## config.mk

```make
export PLATFORM = ihp-sg13g2
export DESIGN_NAME = reg_file_scoreboard
export DESIGN_NICKNAME = d
export VERILOG_FILES = /design/src/rtl/reg_file_scoreboard.sv
export SDC_FILE = /design/constraint.sdc
export NUM_CORES = 1
export LEC_CHECK = 0
export BUFFER_PORTS_ARGS = -buffer_cell sg13g2_buf_2
export CORE_MARGIN = 30
export CORE_UTILIZATION = 62
export CTS_CLUSTER_DIAMETER = 200
export DETAILED_ROUTE_END_ITERATION = 12
export GPL_ROUTABILITY_DRIVEN = 0
export PLACE_DENSITY = 0.83
export REMOVE_ABC_BUFFERS = 1
export SLEW_MARGIN = 5
export SYNTH_ARGS = -nofsm -noshare
export SYNTH_HDL_FRONTEND = slang
export SYNTH_SLANG_ARGS = --single-unit
```

## constraint.sdc

```tcl
create_clock -name clk -period 1.23 [get_ports clk]
set_input_delay 0.123 -clock clk [delete_from_list [all_inputs] [get_ports clk]]
set_output_delay 0.123 -clock clk [all_outputs]
set_load 0.01 [all_outputs]
```

## src/rtl/reg_file_scoreboard.sv

```systemverilog
// Register file with two combinational read ports, one write port, same-cycle
// write bypass, optional hardwired zero register and a per-register pending bit.
module reg_file_scoreboard #(
    parameter int WIDTH    = 32,
    parameter int DEPTH    = 16,
    parameter int ADDR_W   = 4,
    parameter int ZERO_REG = 0
) (
    input  logic                clk,
    input  logic                rst_n,
    input  logic [ADDR_W-1:0]   a_select,
    input  logic [ADDR_W-1:0]   b_select,
    output logic [WIDTH-1:0]    port_a,
    output logic [WIDTH-1:0]    port_b,
    output logic                a_ready,
    output logic                b_ready,
    input  logic [WIDTH-1:0]    port_c,
    input  logic [ADDR_W-1:0]   c_select,
    input  logic                load_enable,
    input  logic                reserve_enable,
    input  logic [ADDR_W-1:0]   reserve_select,
    output logic [DEPTH-1:0]    pending
);

    localparam bit HAS_ZERO = (ZERO_REG != 0);

    logic [WIDTH-1:0]  r_regs [DEPTH];
    logic [DEPTH-1:0]  r_pending;

    logic              w_write_ok;
    logic              w_reserve_ok;
    logic [DEPTH-1:0]  w_pending_next;

    assign w_write_ok   = load_enable    && !(HAS_ZERO && (c_select == '0));
    assign w_reserve_ok = reserve_enable && !(HAS_ZERO && (reserve_select == '0));

    // A reservation is applied after the write clear so a newer producer wins.
    always_comb begin
        w_pending_next = r_pending;
        if (w_write_ok) begin
            w_pending_next[c_select] = 1'b0;
        end
        if (w_reserve_ok) begin
            w_pending_next[reserve_select] = 1'b1;
        end
        if (HAS_ZERO) begin
            w_pending_next[0] = 1'b0;
        end
    end

    always_ff @(posedge clk) begin
        if (!rst_n) begin
            for (int i = 0; i < DEPTH; i++) begin
                r_regs[i] <= '0;
            end
            r_pending <= '0;
        end else begin
            if (w_write_ok) begin
                r_regs[c_select] <= port_c;
            end
            r_pending <= w_pending_next;
        end
    end

    assign pending = r_pending;

    logic w_bypass_a;
    logic w_bypass_b;

    assign w_bypass_a = rst_n && load_enable && (c_select == a_select);
    assign w_bypass_b = rst_n && load_enable && (c_select == b_select);

    // Zero register outranks bypass, which outranks stored state.
    always_comb begin
        port_a  = r_regs[a_select];
        a_ready = ~r_pending[a_select];
        if (HAS_ZERO && (a_select == '0)) begin
            port_a  = '0;
            a_ready = 1'b1;
        end else if (w_bypass_a) begin
            port_a  = port_c;
            a_ready = 1'b1;
        end
    end

    always_comb begin
        port_b  = r_regs[b_select];
        b_ready = ~r_pending[b_select];
        if (HAS_ZERO && (b_select == '0)) begin
            port_b  = '0;
            b_ready = 1'b1;
        end else if (w_bypass_b) begin
            port_b  = port_c;
            b_ready = 1'b1;
        end
    end

endmodule

```

==> results of run 1 <==
==> timing repair <==
action	4_1_cts	5_1_grt
endpoints found under the setup margin	66	75
pin swaps	4	6
hold buffers	26	0
hold endpoints to repair	46	0
setup buffers	46	25
gates resized for setup	236	91
==> stage by stage <==
step | setup slack (ps) | instance area [µm²] | setup TNS [ps] | hold WS, ps | utilization [%]
floorplan | -948 | 55000 | -223020 | 219 | -
global placement | -263 | 64200 | -35180 | 296 | 71.9
detailed placement | -303 | 64200 | -54540 | 301 | 71.9
CTS | -261 | 70000 | -9800 | 7.63 | 78.4
global route | -316 | 70600 | -13990 | 25.1 | 79.0
finish | -234 | 70600 | -9140 | 67.9 | 79.0
==> synth_stat cells, drive strengths merged <==
master / n / area, µm²
a21o: 99 / 1260
a21oi: 7 / 63.5
a22oi: 128 / 1390
and2: 97 / 880
and3: 1 / 12.7
buf: 300 / 4440
dfrbpq: 528 / 25900
inv: 425 / 2310
mux2: 64 / 1160
mux4: 330 / 12600
nand2: 297 / 2160
nand2b: 7 / 68.9
nand3: 4 / 36.3
nand3b: 7 / 88.9
nand4: 2 / 21.8
nor2: 14 / 105
nor2b: 4 / 36.3
nor3: 9 / 103
nor4: 1 / 10.9
o21ai: 309 / 2800
or2: 9 / 81.6
tiehi: 1 / 7.26
xnor2: 2 / 29.0
xor2: 6 / 87.1
==> critical path: stages <==
cell and delay (ps):
buf_2 90, xor2_1 160, nor3_2 150, nand4_1 190, buf_2 160, buf_16 100, buf_1 80, mux2_1 170
buf_2 110
==> layer usage <==
metal	global-route usage [%]	up-vias	wire length, µm
Metal1	-	11500	-
Metal2	42.2	13800	78900
Metal3	23.0	3168	67100
Metal4	4.01	105	28300
Metal5	0	-	955
==> logic make-up after synthesis <==
kind of cell | count (synthesis) | synth area share, %
AO/OA/AOI/OAI | 543 | 9.92
XOR/XNOR | 8 | 0.209
AND/OR/NAND/NOR | 452 | 6.48
flip-flops | 528 | 46.5
other | 1 | 0.0131
buffers and inverters | 725 | 12.1
multiplexers | 394 | 24.7
==> state kept, by name (all words and copies together), names as in the netlist <==
register and count:
pending 16, r_regs 512
==> layout make-up <==
class                      instances  area [µm²]  share of cell area [%]
sequential                       528       26300                    37.3
timing repair buffer             702       10700                    15.2
tie                              528        3830                    5.43
clock buffer                      97        4400                    6.23
inverter                         425        2310                    3.28
multi-input combinational       1397       23000                    32.5
==> worst max-delay path by stage <==
stage                             to  slack, ps  depth (start not counted)            from
after floorplan            port_a[0]       -950                          4     c_select[0]
after global placement     port_a[0]       -260                          7     a_select[2]
after detailed placement   port_a[1]       -300                          7     a_select[2]
after CTS                 port_b[18]       -260                          4  r_regs[14][18]
after global routing      port_b[10]       -320                          4  r_regs[11][10]
final                     port_b[10]       -230                          9     b_select[3]
==> power groups by stage <==
stage	Sequential, mW	Combinational (mW)	Clock [mW]
final	23.8	4.03	17.3
after global routing	23.8	4.13	17.7
after CTS	23.7	3.76	17.0
after detailed placement	23.9	3.61	0
after global placement	23.8	3.54	0
after floorplan	23.8	1.60	0
==> key figures, run 1 <==
Run status
  – Outcome: complete, but fails checks
  – Failing checks: fanout limit, setup timing

Worst setup path
  – R2R setup slack: a little over 600 ps
  – Critical Path Sink Type: output port
  – Worst R2R Path Depth: 4
  – Worst EP arrival: 1340 ps
  – Worst setup SP type: primary input
  – Req. time, crit path: around 1100 ps
  – Kind of critical path: primary input to output port
  – Worst Path Max Fanout: 7
  – Reg-to-Reg Start: r_regs[11][25]
  – Reg2reg end: r_regs[11][25]

Hold path
  – Worst Hold Class: primary input to register
  – Hold worst-path end: r_regs[2][22]
  – Worst hold path depth: 3
  – Hold path startpoint: port_c[22]

Route
  – Vias per cell: 7.77
  – Detail Route Antenna Nets: 0
  – Wire per inst: 47.7 µm
  – Via Count: 28.6k
  – Wirelength, routed: 175000 µm
  – DRT Pass-1 Iters: 5
  – Residual DRC: 0
  – Initial DRC Count: 4103

STA
  – Tmin final: ~1500 ps
  – Final critical-path setup slack: -234 ps
  – Fmax: approximately 700 MHz
  – Worst Skew: 0 ps
  – Max-fanout violation count: 1
  – Actual slew at the worst max-slew pin: roughly 410 ps
  – Endpoints failing hold: 0
  – Final Cycle Share: 119%
  – Unrepaired setup endpoints after global routing: true
  – Max-slew headroom: 83.5%
  – Max-slew violations: 0
  – Final setup viols: 71

Clock tree
  – Clk root buf: buf_16
  – Worst-case clock buffer depth: 3
  – H-tree depth: 4
  – Clock sink count: between 500 and 600
  – Clock-pin slew of the registers on the worst-case setup and hold paths: 30 ps
  – Worst-skew pair later-pin latency: 330 ps
  – CTS Buf Count: 83
  – CTS tree: done

Synth
  – FF+latch count, synth: 528
  – Register area share after synthesis: between 40% and 50%
  – Gate Count Post-Synth: 2651
  – Area of the mapped netlist: ~56000 µm²
  – Synth warnings: 1
  – Mean post-synth cell area: 21.0 µm²
  – Netlist cell types: 31

Global route
  – Initial antenna violation count: 0
  – GRT overflow: 0
  – Vias in the first global route: 26.4k
  – First-pass GRT wire length: 239000 µm
  – Largest net degree at the start of global routing: 17
  – Total global-route track usage: between 10% and 20%

Layout
  – Most frequent cells in the layout: tiehi (528), inv_1 (425), mux4_1 (330)
  – Ratio of cells with drive above 1 in the final layout: approximately 23%
  – Leading cell type in the layout, fill and taps excluded: tiehi
  – Final std cells w/o fill: around 3.7k
  – Final nets: about 3.7k
  – Synth-to-Final Area Change: 27.0%
  – N_diodes: 0
  – Fillers: 2679

Power
  – Flop pwr share: 52.7%
  – P_sw: 7.90 mW
  – VDD IR max: 14700 µV
  – Leak pwr: 1920 nW
  – Power per cell area: 639 nW/µm²
  – Power, Total: 45.1 mW
  – Logic pwr share: 8.9%
  – Clock power share: roughly two fifths
  – Sw Ratio: 17.5%
  – Internal: 37.2 mW

Floorplanning
  – Die height: 359 µm
  – Core Area: 89300 µm²
  – Die W: roughly 360 µm
  – Tapcell count: 0
  – DIE AREA: 129000 µm²
  – IO Count: 134
  – Core Rows: 79
  – Initial core utilization: 62.3%

Placement
  – Detailed Place HPWL: 109000 µm
  – # port buffers: 133
  – Cells after DPL: 3483

Flow run
  – Max Cap Viol: 0
Note: power is estimated with default switching activity, not from simulation.
==> run 2, diff against run 1 <==
CELL_PAD_IN_SITES_DETAIL_PLACEMENT = 1   (was not set)
CELL_PAD_IN_SITES_GLOBAL_PLACEMENT = 2   (was not set)
CORE_UTILIZATION = 45   (was 62)
PLACE_DENSITY = not set   (was 0.83)
PLACE_DENSITY_LB_ADDON = 0.1   (was not set)
==> run 2 against run 1 <==
  * The run still ends with fanout limit, setup timing unresolved
  * First-iteration DRC count shrank 68%
  * Worst setup slack lost 4.3 ps
  * Sequential share of layout area shrank 0.75 points
  * Core utilization shrank 20 points
  * Flip-flop and latch count is the same
  * Combinational power is essentially flat
  * Die area grew 31%
  * Non-clock buffer count grew 48
  * Hold slack lost 1.3 ps
  * Cell count grew 1.3%
  * Sequential power is essentially flat
  * Via count shrank 17%
  * Critical endpoint is now port_b[18]
==> key figures, run 2 (synthesis results as in run 1) <==
Hold path
  – Hold worst-path end: pending[11]
  – Hold path startpoint: reserve_select[1]
  – Worst Hold Class: primary input to register
  – Worst hold path depth: 3

Worst setup path
  – Worst path max stage delay: 190 ps
  – Reg2reg end: pending[7]
  – Worst setup SP type: primary input
  – Worst EP arrival: 1350 ps
  – Critical Path Sink Type: output port
  – Worst Path Max Fanout: 5
  – Kind of critical path: primary input to output port
  – Worst R2R Path Depth: 4
  – Reg-to-Reg Start: pending[7]
  – Worst path most repeated cell: buf_4
  – R2R setup slack: around 310 ps
  – Cell Chain, Critical Path: buf_4 -> xor2_1 -> buf_4 -> nor3_2 -> nand4_1 -> buf_2 -> buf_4 -> buf_8 -> mux2_1 -> buf_8
  – Req. time, crit path: 1110 ps
  – Critical path's slowest cell: nand4_1

Run status
  – Failing checks: fanout limit, setup timing
  – Outcome: complete, but fails checks

Global route
  – Largest net degree at the start of global routing: 17
  – First-pass GRT wire length: 221000 µm
  – GRT overflow: 0
  – Initial antenna violation count: 1
  – Vias in the first global route: 24.9k
  – Total global-route track usage: a little under an eighth

Route
  – Wire per inst: 41.9 µm
  – Via Count: 23.6k
  – Residual DRC: 0
  – DRT Pass-1 Iters: 5
  – Wirelength, routed: about 160000 µm
  – Detail Route Antenna Nets: 0
  – Vias per cell: 6.34
  – Initial DRC Count: between 1k and 1.5k

Placement
  – # port buffers: 133
  – Detailed Place HPWL: 120000 µm
  – Placed inst area: roughly 65000 µm²
  – Cells after DPL: 3544
  – Place WS: -666 ps

Layout
  – Leading cell type in the layout, fill and taps excluded: tiehi
  – Final std cells w/o fill: ~3.7k
  – Most frequent cells in the layout: tiehi (528), inv_1 (425), mux4_1 (330)
  – Fin util: about three fifths
  – Synth-to-Final Area Change: 29.1%
  – Finished layout cell area: 71700 µm²
  – Largest Register: r_regs
  – Ratio of cells with drive above 1 in the final layout: 22.4%
  – N_diodes: 0
  – Final nets: 3765
  – Max reg flops: 512

Clock tree
  – CTS tree: done
  – Clock sink count: 528
  – Clock-pin slew of the registers on the worst-case setup and hold paths: 30 ps
  – Clk root buf: buf_16
  – Worst-case clock buffer depth: 3
  – CTS Buf Count: 83
  – Worst-skew pair later-pin latency: 340 ps
  – H-tree depth: 4

Flow run
  – Max Cap Viol: 0

STA
  – Max-fanout violation count: 1
  – Final Cycle Share: 119%
  – Unrepaired setup endpoints after global routing: true
  – Total negative slack: -9200 ps
  – Actual slew at the worst max-slew pin: 316 ps
  – Final critical-path setup slack: -238 ps
  – Tmin final: 1470 ps
  – Final setup viols: 66
  – Worst Skew: 0 ps
  – Max-slew violations: 0
  – Worst hold margin: 66.6 ps
  – Endpoints failing hold: 0
  – Max-slew headroom: 87.4%
  – Fmax: 681 MHz

Power
  – Clock power share: 38.2%
  – Sw Ratio: 17.0%
  – Power, Total: 45.0 mW
  – Logic pwr share: 9.0%
  – Internal: 37.3 mW
  – Flop pwr share: 52.7%
  – Power per cell area: about 630 nW/µm²
  – P_sw: 7.66 mW
  – VDD IR max: between 10000 and 15000 µV
  – Leak pwr: roughly 3400 nW

Floorplanning
  – DIE AREA: 169000 µm²
  – Die W: 411 µm
  – Core Rows: between 90 and 100
  – Tapcell count: 0
  – Die height: 411 µm
  – Core Area: 122000 µm²
  – IO Count: 134
  – Initial core utilization: approximately 46%
==> run 2: cell count changes in the layout (fill, tap and decap cells not counted), sizes merged <==
| cell | change |
|---|---|
| buf | +41 |
| dlygate4sd3 | +7 |
==> run 2: area by class of cell <==
class	count	area (µm²)
clock buffer	97	4400
fill	7185	50300
inverter	425	2310
multi-input combinational	1397	23000
sequential	528	26200
tie	528	3830
timing repair buffer	750	12000
==> run 2: worst max-delay path: cells and delay by family <==
kind	cells	cell delay (ps)
simple gates	2	350
buf+inv	6	570
mux	1	160
xor+xnor	1	120
==> run 2: timing repair <==
item / CTS / global route
hold endpoints to repair: 74 / 0
hold buffers: 33 / 0
cloned: 0 / 0
pin swaps: 6 / 4
endpoints found under the setup margin: 66 / 66
setup buffers: 31 / 21
resized for setup: 208 / 62
==> run 2: worst max path at each step <==
| stage | startpoint | endpoint | slack, ps |
|---|---|---|---|
| 4_1_cts | b_select[0] | port_b[23] | -280 |
| 5_1_grt | b_select[0] | port_b[23] | -340 |
| 6_report | b_select[2] | port_b[18] | -240 |
| 3_5_place_dp | a_select[0] | port_a[14] | -670 |
| 2_1_floorplan | c_select[0] | port_a[0] | -950 |
| 3_3_place_gp | b_select[0] | port_b[1] | -440 |
==> run 2: routing by layer <==
layer | GRT usage [%] | vias to the layer above | part of all wire [%] | wire (µm)
Metal1 | - | 11600 | - | -
Metal2 | 29.1 | 11500 | 54 | 84100
Metal3 | 18.1 | 560 | 43 | 66700
Metal4 | 0.486 | 8 | 3.2 | 4970
Metal5 | 0.0357 | - | 0.11 | 173
==> run 2: power groups by stage <==
| stage | clock [mW] | sequential (mW) | combinational (mW) |
|---|---|---|---|
| final | 17.2 | 23.7 | 4.06 |
| after global routing | 17.9 | 23.7 | 4.27 |
| after CTS | 17.2 | 23.7 | 4.00 |
| after detailed placement | 0 | 23.9 | 3.85 |
| after global placement | 0 | 23.9 | 3.81 |
| after floorplan | 0 | 23.8 | 1.60 |
==> run 3, diff against run 2 <==
BUFFER_PORTS_ARGS = not set   (was -buffer_cell sg13g2_buf_2)
CORE_UTILIZATION = 46   (was 45)
DONT_BUFFER_PORTS = 1   (was not set)
==> run 3 against run 2 <==
  * The run still ends with fanout limit, setup timing unresolved
  * Cell count shrank 11%
  * Critical path depth shrank 7
  * Sequential share of layout area grew 3.7 points
  * Die area shrank 1.9%
  * Worst setup slack gained 150 ps
  * Count of clock-buffer cells in the layout is the same
  * Wire length shrank 6.3%
  * First-iteration DRC count shrank 2.7%
  * Maximum frequency grew 11%
  * Critical endpoint is now port_b[11]
  * Largest power group unchanged
==> key figures, run 3 (synthesis results as in run 1) <==
Run status
  – Outcome: complete, but fails checks
  – Failing checks: fanout limit, setup timing

Worst setup path
  – Reg-to-Reg Start: pending[11]
  – Worst Path Max Fanout: 3
  – Worst setup SP type: register
  – Reg2reg end: pending[11]
  – Worst R2R Path Depth: 3
  – R2R setup slack: 360 ps
  – Kind of critical path: register to output port
  – Critical Path Sink Type: output port
  – Req. time, crit path: 1110 ps
  – Worst EP arrival: ~1200 ps

Layout
  – Synth-to-Final Area Change: 15.6%
  – Most frequent cells in the layout: dfrbpq_1 (528), tiehi (528), inv_1 (425)
  – Largest Register: r_regs
  – Final nets: ~3.3k
  – Ratio of cells with drive above 1 in the final layout: 10.1%
  – Fillers: 7199
  – N_diodes: 0
  – Max reg flops: 512
  – Fin util: about 54%

Hold path
  – Hold worst-path end: r_regs[0][25]
  – Worst hold path depth: 3
  – Worst Hold Class: primary input to register
  – Hold path startpoint: rst_n

STA
  – Total negative slack: -1560 ps
  – Worst Skew: 0 ps
  – Actual slew at the worst max-slew pin: 378 ps
  – Final setup viols: 49
  – Final Cycle Share: 107%
  – Endpoints failing hold: 0
  – Unrepaired setup endpoints after global routing: true
  – Max-fanout violation count: 1
  – Final critical-path setup slack: -90.8 ps
  – Fmax: 757 MHz
  – Tmin final: 1320 ps
  – Max-slew violations: 0
  – Max-slew headroom: 84.9%

Global route
  – Initial antenna violation count: 0
  – First-pass GRT wire length: 203000 µm
  – Largest net degree at the start of global routing: 134
  – Vias in the first global route: 22.6k
  – Total global-route track usage: 11.0%
  – GRT overflow: 0

Power
  – Leak pwr: 3590 nW
  – VDD IR max: 73500 µV
  – Power per cell area: 676 nW/µm²

Floorplanning
  – Core Area: between 100000 and 150000 µm²
  – Tapcell count: 0
  – IO Count: approximately 130
  – Die W: 408 µm
  – Core Rows: 91
  – Initial core utilization: 46.6%
  – Die height: 408 µm
  – DIE AREA: roughly 170000 µm²

Flow run
  – Max Cap Viol: 0

Route
  – Detail Route Antenna Nets: 0
  – Vias per cell: 6.61
  – Via Count: 21.8k
  – Residual DRC: 0
  – Initial DRC Count: 1265
  – Wirelength, routed: 146000 µm
  – DRT Pass-1 Iters: 5
  – Wire per inst: 44.3 µm

Placement
  – # port buffers: 0
  – Detailed Place HPWL: between 90000 and 100000 µm
  – Place WS: -504 ps

Clock tree
  – Clock-pin slew of the registers on the worst-case setup and hold paths: 30 ps
  – Worst-case clock buffer depth: 3
  – CTS Buf Count: a little over 80
  – Clock sink count: 528
  – CTS tree: done
  – Clk root buf: buf_16
  – H-tree depth: 4
  – Worst-skew pair later-pin latency: 340 ps
-- run 3: cell count changes in the layout (fill, tap and decap cells not counted), moves of 94 or more --
cell / previous run / this run
dfrbpq_1: 319 / 528
buf_1: 197 / 103
buf_8: 187 / 59
buf_2: 210 / 59
dfrbpq_2: 209 / 0
-- run 3: report_power, final --
group	total (mW)	internal [mW]	switching, mW
clock	17.1	11.4	5.63
sequential	23.7	23.6	0.124
combinational	2.69	1.62	1.07
-- run 3: worst max path at each step --
stage | from | endpoint | slack (ps) | cells past startpoint
floorplan | c_select[0] | port_a[0] | -950 | 4
global placement | a_select[2] | port_a[23] | -550 | 6
detailed placement | a_select[2] | port_a[18] | -500 | 6
CTS | a_select[2] | port_a[21] | -330 | 3
global route | a_select[2] | port_a[17] | -560 | 3
finish | r_regs[1][11] | port_b[11] | -90 | 3
-- run 3: metal layers --
metal	vias to the layer above	GRT usage, %	wire length, µm
Metal5	-	0	69
Metal4	9	0.0653	3800
Metal1	10700	-	-
Metal2	10600	27.6	78700
Metal3	483	17.4	63500
-- run 3: repair_timing --
| item | CTS | global route |
|---|---|---|
| pin swaps | 6 | 2 |
| setup buffers | 3 | 6 |
| setup endpoints to repair | 66 | 67 |
| hold buffers | 42 | 0 |
| hold endpoints to repair | 526 | 0 |
| cloned | 0 | 0 |
| resized for setup | 61 | 21 |
-- run 3: worst max-delay path, cell delays in order, from the launching register on --
cell and delay (ps):
dfrbpq_1 220, mux4_1 220, mux4_1 240, mux2_2 180
-- run 3: final cells by class --
type / instances / area [µm²] / area share (%)
multi-input combinational: 1397 / 23100 / 35.9
tie: 528 / 3830 / 5.96
clock buffer: 97 / 4400 / 6.85
timing repair buffer: 324 / 4770 / 7.42
sequential: 528 / 25900 / 40.3
inverter: 425 / 2310 / 3.60
-- run 3: per-stage QoR --
stage	cells	instance area [µm²]	hold slack, ps	total power, mW
global route	3299	64300	17.1	44.5
floorplan	2878	55000	219	25.4
detailed placement	3085	58100	235	26.3
finish	3299	64300	29.6	43.4
CTS	3227	63600	1.98	43.5
global placement	3085	58100	230	26.3
